$ cat src/rtl/data_mem_arbiter.sv
// Two-port round-robin arbiter and sequencer in front of the data memory.
// Issues one memread/memwrite pulse, follows clk_stall to completion and acks the owning port.
module data_mem_arbiter #(
    parameter int TIMEOUT_CYCLES = 16,
    parameter int CNT_W          = 8
) (
    input  logic        clk,
    input  logic        reset_n,

    input  logic        a_memread,
    input  logic        a_memwrite,
    input  logic [31:0] a_addr,
    input  logic [31:0] a_write_data,
    input  logic [3:0]  a_sign_mask,
    output logic [31:0] a_read_data,
    output logic        a_ack,
    output logic        a_err,

    input  logic        b_memread,
    input  logic        b_memwrite,
    input  logic [31:0] b_addr,
    input  logic [31:0] b_write_data,
    input  logic [3:0]  b_sign_mask,
    output logic [31:0] b_read_data,
    output logic        b_ack,
    output logic        b_err,

    output logic [31:0] mem_addr,
    output logic [31:0] mem_write_data,
    output logic        mem_memread,
    output logic        mem_memwrite,
    output logic [3:0]  mem_sign_mask,
    input  logic [31:0] mem_read_data,
    input  logic        mem_clk_stall,

    output logic        grant_b
);

    typedef enum logic [2:0] {
        IDLE    = 3'd0,
        ISSUE   = 3'd1,
        WAIT_HI = 3'd2,
        WAIT_LO = 3'd3,
        DONE    = 3'd4
    } state_t;

    state_t            state;
    state_t            state_nxt;
    logic [CNT_W-1:0]  cnt;
    logic [CNT_W-1:0]  cnt_nxt;
    logic [CNT_W-1:0]  cnt_inc;
    logic              cnt_limit;
    logic              last_b;
    logic              last_b_nxt;
    logic              grant_b_nxt;

    logic [31:0]       mem_addr_nxt;
    logic [31:0]       mem_write_data_nxt;
    logic              mem_memread_nxt;
    logic              mem_memwrite_nxt;
    logic [3:0]        mem_sign_mask_nxt;

    logic [31:0]       a_read_data_nxt;
    logic [31:0]       b_read_data_nxt;
    logic              a_ack_nxt;
    logic              a_err_nxt;
    logic              b_ack_nxt;
    logic              b_err_nxt;

    logic              a_req;
    logic              b_req;
    logic              pick_b;
    logic              finish;
    logic              fin_err;

    assign a_req     = a_memread | a_memwrite;
    assign b_req     = b_memread | b_memwrite;
    assign cnt_inc   = cnt + CNT_W'(1);
    assign cnt_limit = (cnt_inc == CNT_W'(TIMEOUT_CYCLES));

    // last_b resets to 1 so port A wins the very first tie.
    always_ff @(posedge clk or negedge reset_n) begin
        if (!reset_n) begin
            state          <= IDLE;
            cnt            <= '0;
            last_b         <= 1'b1;
            grant_b        <= 1'b0;
            mem_addr       <= '0;
            mem_write_data <= '0;
            mem_memread    <= 1'b0;
            mem_memwrite   <= 1'b0;
            mem_sign_mask  <= '0;
            a_read_data    <= '0;
            b_read_data    <= '0;
            a_ack          <= 1'b0;
            a_err          <= 1'b0;
            b_ack          <= 1'b0;
            b_err          <= 1'b0;
        end else begin
            state          <= state_nxt;
            cnt            <= cnt_nxt;
            last_b         <= last_b_nxt;
            grant_b        <= grant_b_nxt;
            mem_addr       <= mem_addr_nxt;
            mem_write_data <= mem_write_data_nxt;
            mem_memread    <= mem_memread_nxt;
            mem_memwrite   <= mem_memwrite_nxt;
            mem_sign_mask  <= mem_sign_mask_nxt;
            a_read_data    <= a_read_data_nxt;
            b_read_data    <= b_read_data_nxt;
            a_ack          <= a_ack_nxt;
            a_err          <= a_err_nxt;
            b_ack          <= b_ack_nxt;
            b_err          <= b_err_nxt;
        end
    end

    always_comb begin
        state_nxt          = state;
        cnt_nxt            = cnt;
        last_b_nxt         = last_b;
        grant_b_nxt        = grant_b;
        mem_addr_nxt       = mem_addr;
        mem_write_data_nxt = mem_write_data;
        mem_memread_nxt    = mem_memread;
        mem_memwrite_nxt   = mem_memwrite;
        mem_sign_mask_nxt  = mem_sign_mask;
        a_read_data_nxt    = a_read_data;
        b_read_data_nxt    = b_read_data;
        a_ack_nxt          = 1'b0;
        a_err_nxt          = 1'b0;
        b_ack_nxt          = 1'b0;
        b_err_nxt          = 1'b0;
        pick_b             = 1'b0;
        finish             = 1'b0;
        fin_err            = 1'b0;

        case (state)
            // A memory still stalling (e.g. reset released mid-operation) blocks arbitration.
            IDLE: begin
                if (!mem_clk_stall && (a_req || b_req)) begin
                    pick_b             = b_req && (!a_req || !last_b);
                    grant_b_nxt        = pick_b;
                    mem_addr_nxt       = pick_b ? b_addr       : a_addr;
                    mem_write_data_nxt = pick_b ? b_write_data : a_write_data;
                    mem_sign_mask_nxt  = pick_b ? b_sign_mask  : a_sign_mask;
                    mem_memread_nxt    = pick_b ? b_memread    : a_memread;
                    mem_memwrite_nxt   = pick_b ? b_memwrite   : a_memwrite;
                    state_nxt          = ISSUE;
                end
            end
            ISSUE: begin
                mem_memread_nxt  = 1'b0;
                mem_memwrite_nxt = 1'b0;
                cnt_nxt          = '0;
                state_nxt        = WAIT_HI;
            end
            WAIT_HI: begin
                if (mem_clk_stall) begin
                    state_nxt = WAIT_LO;
                end else if (cnt_limit) begin
                    finish  = 1'b1;
                    fin_err = 1'b1;
                end else begin
                    cnt_nxt = cnt_inc;
                end
            end
            WAIT_LO: begin
                if (!mem_clk_stall) begin
                    finish = 1'b1;
                end else if (cnt_limit) begin
                    finish  = 1'b1;
                    fin_err = 1'b1;
                end else begin
                    cnt_nxt = cnt_inc;
                end
            end
            DONE: begin
                last_b_nxt = grant_b;
                state_nxt  = IDLE;
            end
            default: begin
                state_nxt = IDLE;
            end
        endcase

        // Ack and read data are registered on the edge entering DONE, so they are valid during DONE.
        if (finish) begin
            state_nxt = DONE;
            if (grant_b) begin
                b_ack_nxt       = 1'b1;
                b_err_nxt       = fin_err;
                b_read_data_nxt = fin_err ? 32'd0 : mem_read_data;
            end else begin
                a_ack_nxt       = 1'b1;
                a_err_nxt       = fin_err;
                a_read_data_nxt = fin_err ? 32'd0 : mem_read_data;
            end
        end
    end

endmodule

$ cat config.mk
export PLATFORM = asap7
export DESIGN_NAME = data_mem_arbiter
export DESIGN_NICKNAME = d
export VERILOG_FILES = /design/src/rtl/data_mem_arbiter.sv
export SDC_FILE = /design/constraint.sdc
export NUM_CORES = 1
export LEC_CHECK = 0
export BUFFER_PORTS_ARGS = -buffer_cell BUFx2_ASAP7_75t_R
export CAP_MARGIN = 20
export CORE_MARGIN = 1.2
export CORE_UTILIZATION = 51
export CORNER = TC
export CTS_CLUSTER_SIZE = 24
export DETAILED_ROUTE_END_ITERATION = 7
export PLACE_DENSITY = 0.86
export SLEW_MARGIN = 20
export SYNTH_ARGS = -nofsm -noshare
export SYNTH_HDL_FRONTEND = slang
export SYNTH_SLANG_ARGS = --single-unit
$ cat constraint.sdc
# times in ps, capacitances in fF
create_clock -name clk -period 410 [get_ports clk]
set_input_delay 102.5 -clock clk [delete_from_list [all_inputs] [get_ports clk]]
set_output_delay 102.5 -clock clk [all_outputs]
set_load 2 [all_outputs]
==> results of run 1 <==
==> sequential cells by signal, summed over array words and instances, names as in the netlist <==
| name | flops |
|---|---|
| a_err | 1 |
| mem_addr | 32 |
| b_err | 1 |
| b_read_data | 32 |
| mem_memwrite | 1 |
| b_ack | 1 |
| a_ack | 1 |
| mem_sign_mask | 4 |
| grant_b | 1 |
| last_b | 1 |
| a_read_data | 32 |
| mem_write_data | 32 |
| mem_memread | 1 |
| state | 3 |
| cnt | 8 |
==> cell usage after synthesis <==
| cell type | number |
|---|---|
| AO21x2 | 50 |
| OR2x2 | 2 |
| AND5x1 | 6 |
| NAND2x1 | 71 |
| OAI21x1 | 3 |
| AND2x2 | 5 |
| NOR2x1 | 5 |
| AO21x1 | 92 |
| AO22x1 | 1 |
| AND3x1 | 14 |
| OA21x2 | 69 |
| OR5x1 | 2 |
| BUFx2 | 70 |
| XOR2x2 | 1 |
| NOR3x1 | 1 |
| AO32x1 | 63 |
| BUFx12f | 6 |
| AO221x1 | 6 |
| AND4x1 | 4 |
| OA211x2 | 72 |
| OR3x1 | 3 |
| INVx1 | 157 |
| MAJx2 | 1 |
| OR4x1 | 2 |
| XNOR2x2 | 1 |
| DFFASRHQNx1 | 151 |
| TIEHIx1 | 1 |
| OAI22x1 | 2 |
| NAND3x1 | 1 |
==> final timing paths <==
path | slack, ps | start | cells past startpoint | endpoint
hold reg to reg | 57 | mem_memread | 1 | mem_memread
hold / removal | 32 | reset_n | 1 | a_read_data[4]
setup / recovery | 45 | cnt[1] | 5 | b_read_data[31]
setup reg to reg | 45 | cnt[1] | 5 | b_read_data[31]
min in group clk | 57 | mem_memread | 1 | mem_memread
max in group asynchronous | 246 | reset_n | 2 | mem_write_data[1]
==> power by group through the flow <==
stage | Clock [µW] | Sequential, µW | Combinational, µW
final | 410 | 832 | 1300
after global routing | 425 | 842 | 1360
after CTS | 413 | 832 | 1300
after detailed placement | 0 | 843 | 1290
after global placement | 0 | 839 | 1280
after floorplan | 0 | 824 | 1010
==> kinds of logic (layout without fill, tap and decap cells) <==
kind of cell	count (synthesis)	count (layout)	share of synthesized area
compound gates	358	358	0.315
other cells	1	151	0.000366
buf+inv	233	523	0.113
xor+xnor	2	2	0.00268
flops	151	151	0.479
simple gates	116	116	0.0888
fa+ha+maj	1	1	0.00110
==> worst max-delay path, stage by stage, from the launching register on <==
cell and delay (ps):
DFFASRHQNx1 81, OR4x1 51, OR5x1 71, MAJx2 64, BUFx6f 43, AO21x2 30
==> cell type report <==
type / instances / area [µm²] / area share
flip-flops and latches: 151 / 57.2 / 0.370
multi-input cells: 477 / 48.7 / 0.314
repair buffers: 334 / 25.4 / 0.164
inverters: 157 / 6.87 / 0.0443
tie cells: 151 / 6.60 / 0.0426
clock inverters: 15 / 3.46 / 0.0223
clock buffers: 17 / 3.37 / 0.0217
well taps: 112 / 3.27 / 0.0211
==> per-stage QoR <==
stage                util  setup slack [ps]  area, µm²
floorplan               -               109        126
global placement    0.643              69.0        148
detailed placement  0.643              65.0        148
CTS                 0.673              49.5        155
global route        0.673              37.2        155
finish              0.673              45.5        155
==> layer usage <==
metal / vias up / part of all wire
M1: 3693 / -
M2: 5426 / 0.33
M3: 1047 / 0.46
M4: 155 / 0.17
M5: 0 / 0.042
M6: 0 / 0
M7: - / 0
==> impl_metrics.toml, run 1 <==
[placement]
gp_congestion = 0.545
dp_cells = 1382
dp_hpwl_um = 2290
io_buffer_count = 313

[global_route]
grt_pass1_wl_um = 4850
grt_usage = 0.117
overflow = 0
grt_pass1_vias = 9308
grt_max_degree = 93
use_m3 = 0.220
grtUsagem2 = 0.266
use_m4 = 0.0610
busiest_layer = "M2"

[sta]
setup_tns_ps = 0
skew_ps = 6.01
setup_viol = 0
maxSlewHeadroom = 0.329
finalCritPeriodShare = 0.889
period_needed_ps = 365
rsz0062_at_grt = "false"
hold_viol = 0
worstMarginPinSlew_ps = 215
hold_ws_ps = 32.5
max_freq_mhz = 2740
slew_viol_final = 0

[clocking]
ctsResizeCount = 0
ctsHoldBuffers = 0
cts_tree = "done"
clk_latency_ps = 85
path_clk_slew_ps = 19
htree_levels = 4
cts.path.max_buffers = 2
post-cts-setup-buffer-count = 0
cts_sinks = 151
clock-root-buffer = "BUFx4"
numCtsBuffers = 17

[routing]
finalWirelength_um = 3150
m2_length_um = 1030
drcViolationCount = 0
drtIter0Drc = 322
wl_m4_um = 543
vias = 10321
ant_nets = 0
via_per_inst = 7.30
drtPass1Iterations = 4
wl_per_cell_um = 2.23
wl_m3_um = 1450

[floorplan]
io_pins = 314
die_y_um = 17.7
fp.coreArea_um2 = 230
rows = 56
die_width_um = 17.7
dieArea_um2 = 314
initial_utilization = 0.519

[finish]
layout_common_cells = "BUFx2, INVx1, DFFASRHQNx1, TIEHIx1, AO21x1"
drive_gt1_frac = 0.435
antenna_cells = 0
layout.nets = 1464
fin_cells = 1414
fillers = 1161
areaGrowthSynthToFinish_pct = 29.6
final_common_cell = "BUFx2"

[logic_synthesis]
ys_types = 29
synth_seq_cells = 151
synth_top_area_share = 0.479
synth_top_cell_by_area = "DFFASRHQNx1"
ys_seq_area_frac = 0.479
netlist_area_um2 = 119
synth_area_leaders = "DFFASRHQNx1, OA211x2, AO21x1"
synthCells = 862
synth_area_per_cell_um2 = 0.139
ys.warnings.count = 1

[pwr]
netSwitchingFraction = 0.388
vdd_ir_drop_max_mv = 5.20
internal-power_uw = 1560
leakage_uw = 0.113
clockPowerShare = 0.161
power_per_cell_area_nw_per_um2 = 16400
p_comb_frac = 0.512
p_sw_uw = 989
seqPwrFrac = 0.327
power.total_uw = 2550

[setup_path]
cp-start-kind = "flop"
critical_path_class = "flop to flop"
path_max_fanout = 24
cp.required_ps = 487
endpoint_kind = "flop"
worstPathArrival_ps = 441

[flow_run]
maxCapViolations = 0

[min_path]
hp-class = "input port to async pin"

[outcome]
status = "finished, final reports clean"
(Power assumes the default switching activity.)
==> inputs of run 2 (changes only) <==
--- a/config.mk
+++ b/config.mk
@@ -5,14 +5,14 @@
 export SDC_FILE = /design/constraint.sdc
 export NUM_CORES = 1
 export LEC_CHECK = 0
-export BUFFER_PORTS_ARGS = -buffer_cell BUFx2_ASAP7_75t_R
 export CAP_MARGIN = 20
 export CORE_MARGIN = 1.2
 export CORE_UTILIZATION = 51
 export CORNER = TC
 export CTS_CLUSTER_SIZE = 24
 export DETAILED_ROUTE_END_ITERATION = 7
-export PLACE_DENSITY = 0.86
+export DONT_BUFFER_PORTS = 1
+export PLACE_DENSITY = 0.74
 export SLEW_MARGIN = 20
 export SYNTH_ARGS = -nofsm -noshare
 export SYNTH_HDL_FRONTEND = slang
==> run 2 against run 1 <==
  * Clock power down 1%
  * Register-to-register slack better by 14 ps
  * Die area unchanged
==> impl_metrics.toml, run 2 (synthesized netlist as in run 1, its figures left out) <==
[pwr]
leakage_uw = 0.0866
power.total_uw = 2310
p_comb_frac = 0.464
clockPowerShare = 0.175
seqPwrFrac = 0.361
netSwitchingFraction = 0.391
power_per_cell_area_nw_per_um2 = 17700
vdd_ir_drop_max_mv = 5.12
p_sw_uw = 902
internal-power_uw = 1410

[placement]
dp_cells = 1062
postPlaceCellArea_um2 = 124
io_buffer_count = 0
gp_congestion = 0.546
dp_hpwl_um = 1940

[sta]
hold_viol = 0
rsz0062_at_grt = "false"
max_freq_mhz = 2850
skew_ps = 5.92
setup_tns_ps = 0
period_needed_ps = 351
hold_ws_ps = 8.69
finalCritPeriodShare = 0.856
setup_viol = 0
worstMarginPinSlew_ps = 248
maxSlewHeadroom = 0.226
slew_viol_final = 0

[setup_path]
worstPathArrival_ps = 426
cp.required_ps = 485
critical_path_class = "flop to flop"
path_max_fanout = 32
max_stage_delay_ps = 83
slowest_stage = "DFFASRHQNx1"
critPathTopFamily = "simple AND/OR/NAND/NOR gates"
worst-path-buf-inv = 1
cp-start-kind = "flop"
endpoint_kind = "flop"
worstPathCellList = "OR4x1 > OR5x1 > MAJx2 > BUFx6f > AO21x2"

[floorplan]
initial_utilization = 0.519
io_pins = 314
fp.coreArea_um2 = 230
dieArea_um2 = 314
die_y_um = 17.7
die_width_um = 17.7
rows = 56

[clocking]
clock-root-buffer = "BUFx4"
path_clk_slew_ps = 18
post-cts-setup-buffer-count = 0
numCtsBuffers = 17
clk_latency_ps = 84
htree_levels = 4
cts_tree = "done"
cts_sinks = 151
cts.path.max_buffers = 2

[routing]
ant_nets = 0
wl_per_cell_um = 2.56
via_per_inst = 8.00
vias = 8755
drtIter0Drc = 355
finalWirelength_um = 2800
drtPass1Iterations = 4
drcViolationCount = 0

[flow_run]
maxCapViolations = 0

[min_path]
hp-class = "input port to async pin"

[finish]
fillers = 1227
antenna_cells = 0
drive_gt1_frac = 0.252
fin_cells = 1095
layout_common_cells = "INVx1, DFFASRHQNx1, TIEHIx1"
areaGrowthSynthToFinish_pct = 8.88
fin_area_um2 = 130
multi_input_area_um2 = 48.7
layout.nets = 1145
seqCellArea_um2 = 57.2
final_common_cell = "INVx1"

[global_route]
grt_usage = 0.103
grt_max_degree = 143
grt_pass1_vias = 7686
overflow = 0
grt_pass1_wl_um = 4260

[outcome]
status = "finished, final reports clean"
-- run 2: area by class of cell --
| cell class | instances | share of cell area |
|---|---|---|
| clock buffer | 19 | 0.0290 |
| clock inverter | 13 | 0.0139 |
| inverter | 157 | 0.0528 |
| multi-input combinational | 477 | 0.374 |
| sequential | 151 | 0.440 |
| tap | 112 | 0.0251 |
| tie | 151 | 0.0508 |
| timing repair buffer | 15 | 0.0145 |
-- run 2: stage by stage --
step | util | worst slack [ps]
floorplan | - | 109
global placement | 0.540 | 70.5
detailed placement | 0.540 | 65.2
CTS | 0.565 | 59.1
global route | 0.565 | 49.2
finish | 0.565 | 59.0
-- run 2: what timing repair did --
| item | CTS | global route |
|---|---|---|
| gates resized for setup | 0 | 0 |
| hold buffers | 1 | 0 |
| endpoints found under the hold margin | 10 | 0 |
-- run 2: worst paths after layout --
path / startpoint / to / slack, ps / cells past startpoint
max in group asynchronous: reset_n / last_b / 309 / 0
min in group clk: b_memwrite / mem_memread / 36 / 2
min reg2reg: mem_memwrite / mem_memwrite / 57 / 1
max reg2reg: cnt[0] / b_read_data[28] / 59 / 5
min: reset_n / b_read_data[4] / 9 / 0
max: cnt[0] / b_read_data[28] / 59 / 5
-- run 2: per-layer routing --
metal,routed length [µm],GRT usage
M2,936,0.231
M3,1210,0.178
M4,483,0.0642
M5,175,0.0419
M6,0,0
M7,0,0
-- run 2: power groups by stage --
stage               Clock, µW  Sequential, µW  Combinational, µW
floorplan                   0             824               1010
global placement            0             839               1060
detailed placement          0             845               1060
CTS                       408             834               1070
global route              421             844               1120
finish                    404             833               1070
==> inputs of run 3 (changes only) <==
--- a/config.mk
+++ b/config.mk
@@ -9,6 +9,7 @@
 export CORE_MARGIN = 1.2
 export CORE_UTILIZATION = 51
 export CORNER = TC
+export CTS_BUF_LIST = BUFx4_ASAP7_75t_R
 export CTS_CLUSTER_SIZE = 24
 export DETAILED_ROUTE_END_ITERATION = 7
 export DONT_BUFFER_PORTS = 1
==> run 3 against run 2 <==
  * The run now ends with max-slew violations unresolved
  * Core utilization down 0.84 points
  * Maximum frequency barely moved
  * Non-clock buffer count is the same
  * Flip-flop and latch count unchanged
  * Global-route usage is 0.059 points lower
  * Clock power down 32%
  * Largest power group unchanged
==> impl_metrics.toml, run 3 (synthesized netlist as in run 1, its figures left out) <==
[outcome]
status = "finished, violations left"
violations = "max-slew violations"

[global_route]
grt_max_degree = 152
grt_usage = 0.102
grt_pass1_vias = 7721
overflow = 0
grt_pass1_wl_um = 4240

[min_path]
hp-class = "input port to async pin"

[placement]
io_buffer_count = 0
place_ws_ps = 65.2
postPlaceCellArea_um2 = 124
dp_hpwl_um = 1940
gp_congestion = 0.546

[routing]
finalWirelength_um = 2800
wl_per_cell_um = 2.56
drtIter0Drc = 368
via_per_inst = 8.02
drcViolationCount = 0
ant_nets = 0
drtPass1Iterations = 4
vias = 8785

[finish]
fin_area_um2 = 128
antenna_cells = 0
drive_gt1_frac = 0.252
areaGrowthSynthToFinish_pct = 7.27
fillers = 1231
fin_util = 0.557
layout_common_cells = "INVx1, DFFASRHQNx1, TIEHIx1"
final_common_cell = "INVx1"
layout.nets = 1145

[sta]
finalCritPeriodShare = 0.856
worstMarginPinSlew_ps = 573
skew_ps = 5.74
rsz0062_at_grt = "false"
max_freq_mhz = 2850
hold_viol = 0
layout_setup_ws_ps = 59.2
maxSlewHeadroom = -0.790
period_needed_ps = 351
hold_ws_ps = 7.15
setup_tns_ps = 0
setup_viol = 0
slew_viol_final = 115

[clocking]
path_clk_slew_ps = 28
clock-root-buffer = "BUFx4"
cts.path.max_buffers = 2
cts_sinks = 151
clk_latency_ps = 76
numCtsBuffers = 17
cts_tree = "done"
post-cts-setup-buffer-count = 0
htree_levels = 4

[floorplan]
initial_utilization = 0.519
io_pins = 314
die_y_um = 17.7
dieArea_um2 = 314
fp.coreArea_um2 = 230
die_width_um = 17.7
rows = 56

[setup_path]
cp-start-kind = "flop"
cp.required_ps = 479
worstPathArrival_ps = 420
path_max_fanout = 32
critical_path_class = "flop to flop"
endpoint_kind = "flop"

[pwr]
leakage_uw = 0.0830
vdd_ir_drop_max_mv = 4.84
power_per_cell_area_nw_per_um2 = 17000

[flow_run]
maxCapViolations = 0
[run 3: power by group]
part           internal, µW  switching, µW
Sequential              718            113
Clock                  96.0            179
Combinational           475            595
Total                  1290            887
[run 3: what timing repair did]
item,4_1_cts,5_1_grt
hold buffers,0,1
endpoints found under the hold margin,0,6
setup endpoints to repair,0,0
resized for setup,0,0
[run 3: through the flow]
stage / std cells / power, µW
6_report: 1095 / 2180
3_3_place_gp: 1062 / 1900
3_5_place_dp: 1062 / 1910
4_1_cts: 1094 / 2180
2_1_floorplan: 1012 / 1830
5_1_grt: 1095 / 2250
[run 3: cell type report]
| cell class | count | area, µm² | share of cell area |
|---|---|---|---|
| repair buffers | 15 | 1.88 | 0.0147 |
| inverters | 157 | 6.87 | 0.0536 |
| tie cells | 151 | 6.60 | 0.0515 |
| multi-input cells | 477 | 48.7 | 0.380 |
| clock buffers | 17 | 1.74 | 0.0135 |
| clock inverters | 15 | 1.92 | 0.0150 |
| flip-flops and latches | 151 | 57.2 | 0.447 |
| well taps | 112 | 3.27 | 0.0255 |
[run 3: critical path: stages, from the launching register on]
cell	delay, ps
DFFASRHQNx1	86
OR4x1	50
OR5x1	70
MAJx2	57
BUFx6f	39
OA211x2	39
[run 3: path summary, 6_finish.rpt]
check,slack [ps],start,cells past startpoint,endpoint
min in group clk,40,b_memwrite,2,mem_memread
max,59,cnt[0],5,state[1]
min,7,reset_n,0,cnt[3]
max reg2reg,59,cnt[0],5,state[1]
min reg2reg,56,mem_memwrite,1,mem_memwrite
max in group asynchronous,167,reset_n,0,last_b
[run 3: metal layers]
metal  vias to the layer above  track usage  routed length, µm
M1                        3055            -                  -
M2                        4730        0.228                930
M3                         818        0.178               1220
M4                         178       0.0629                481
M5                           2       0.0423                175
M6                           2            0                  0
M7                           -            0                  0
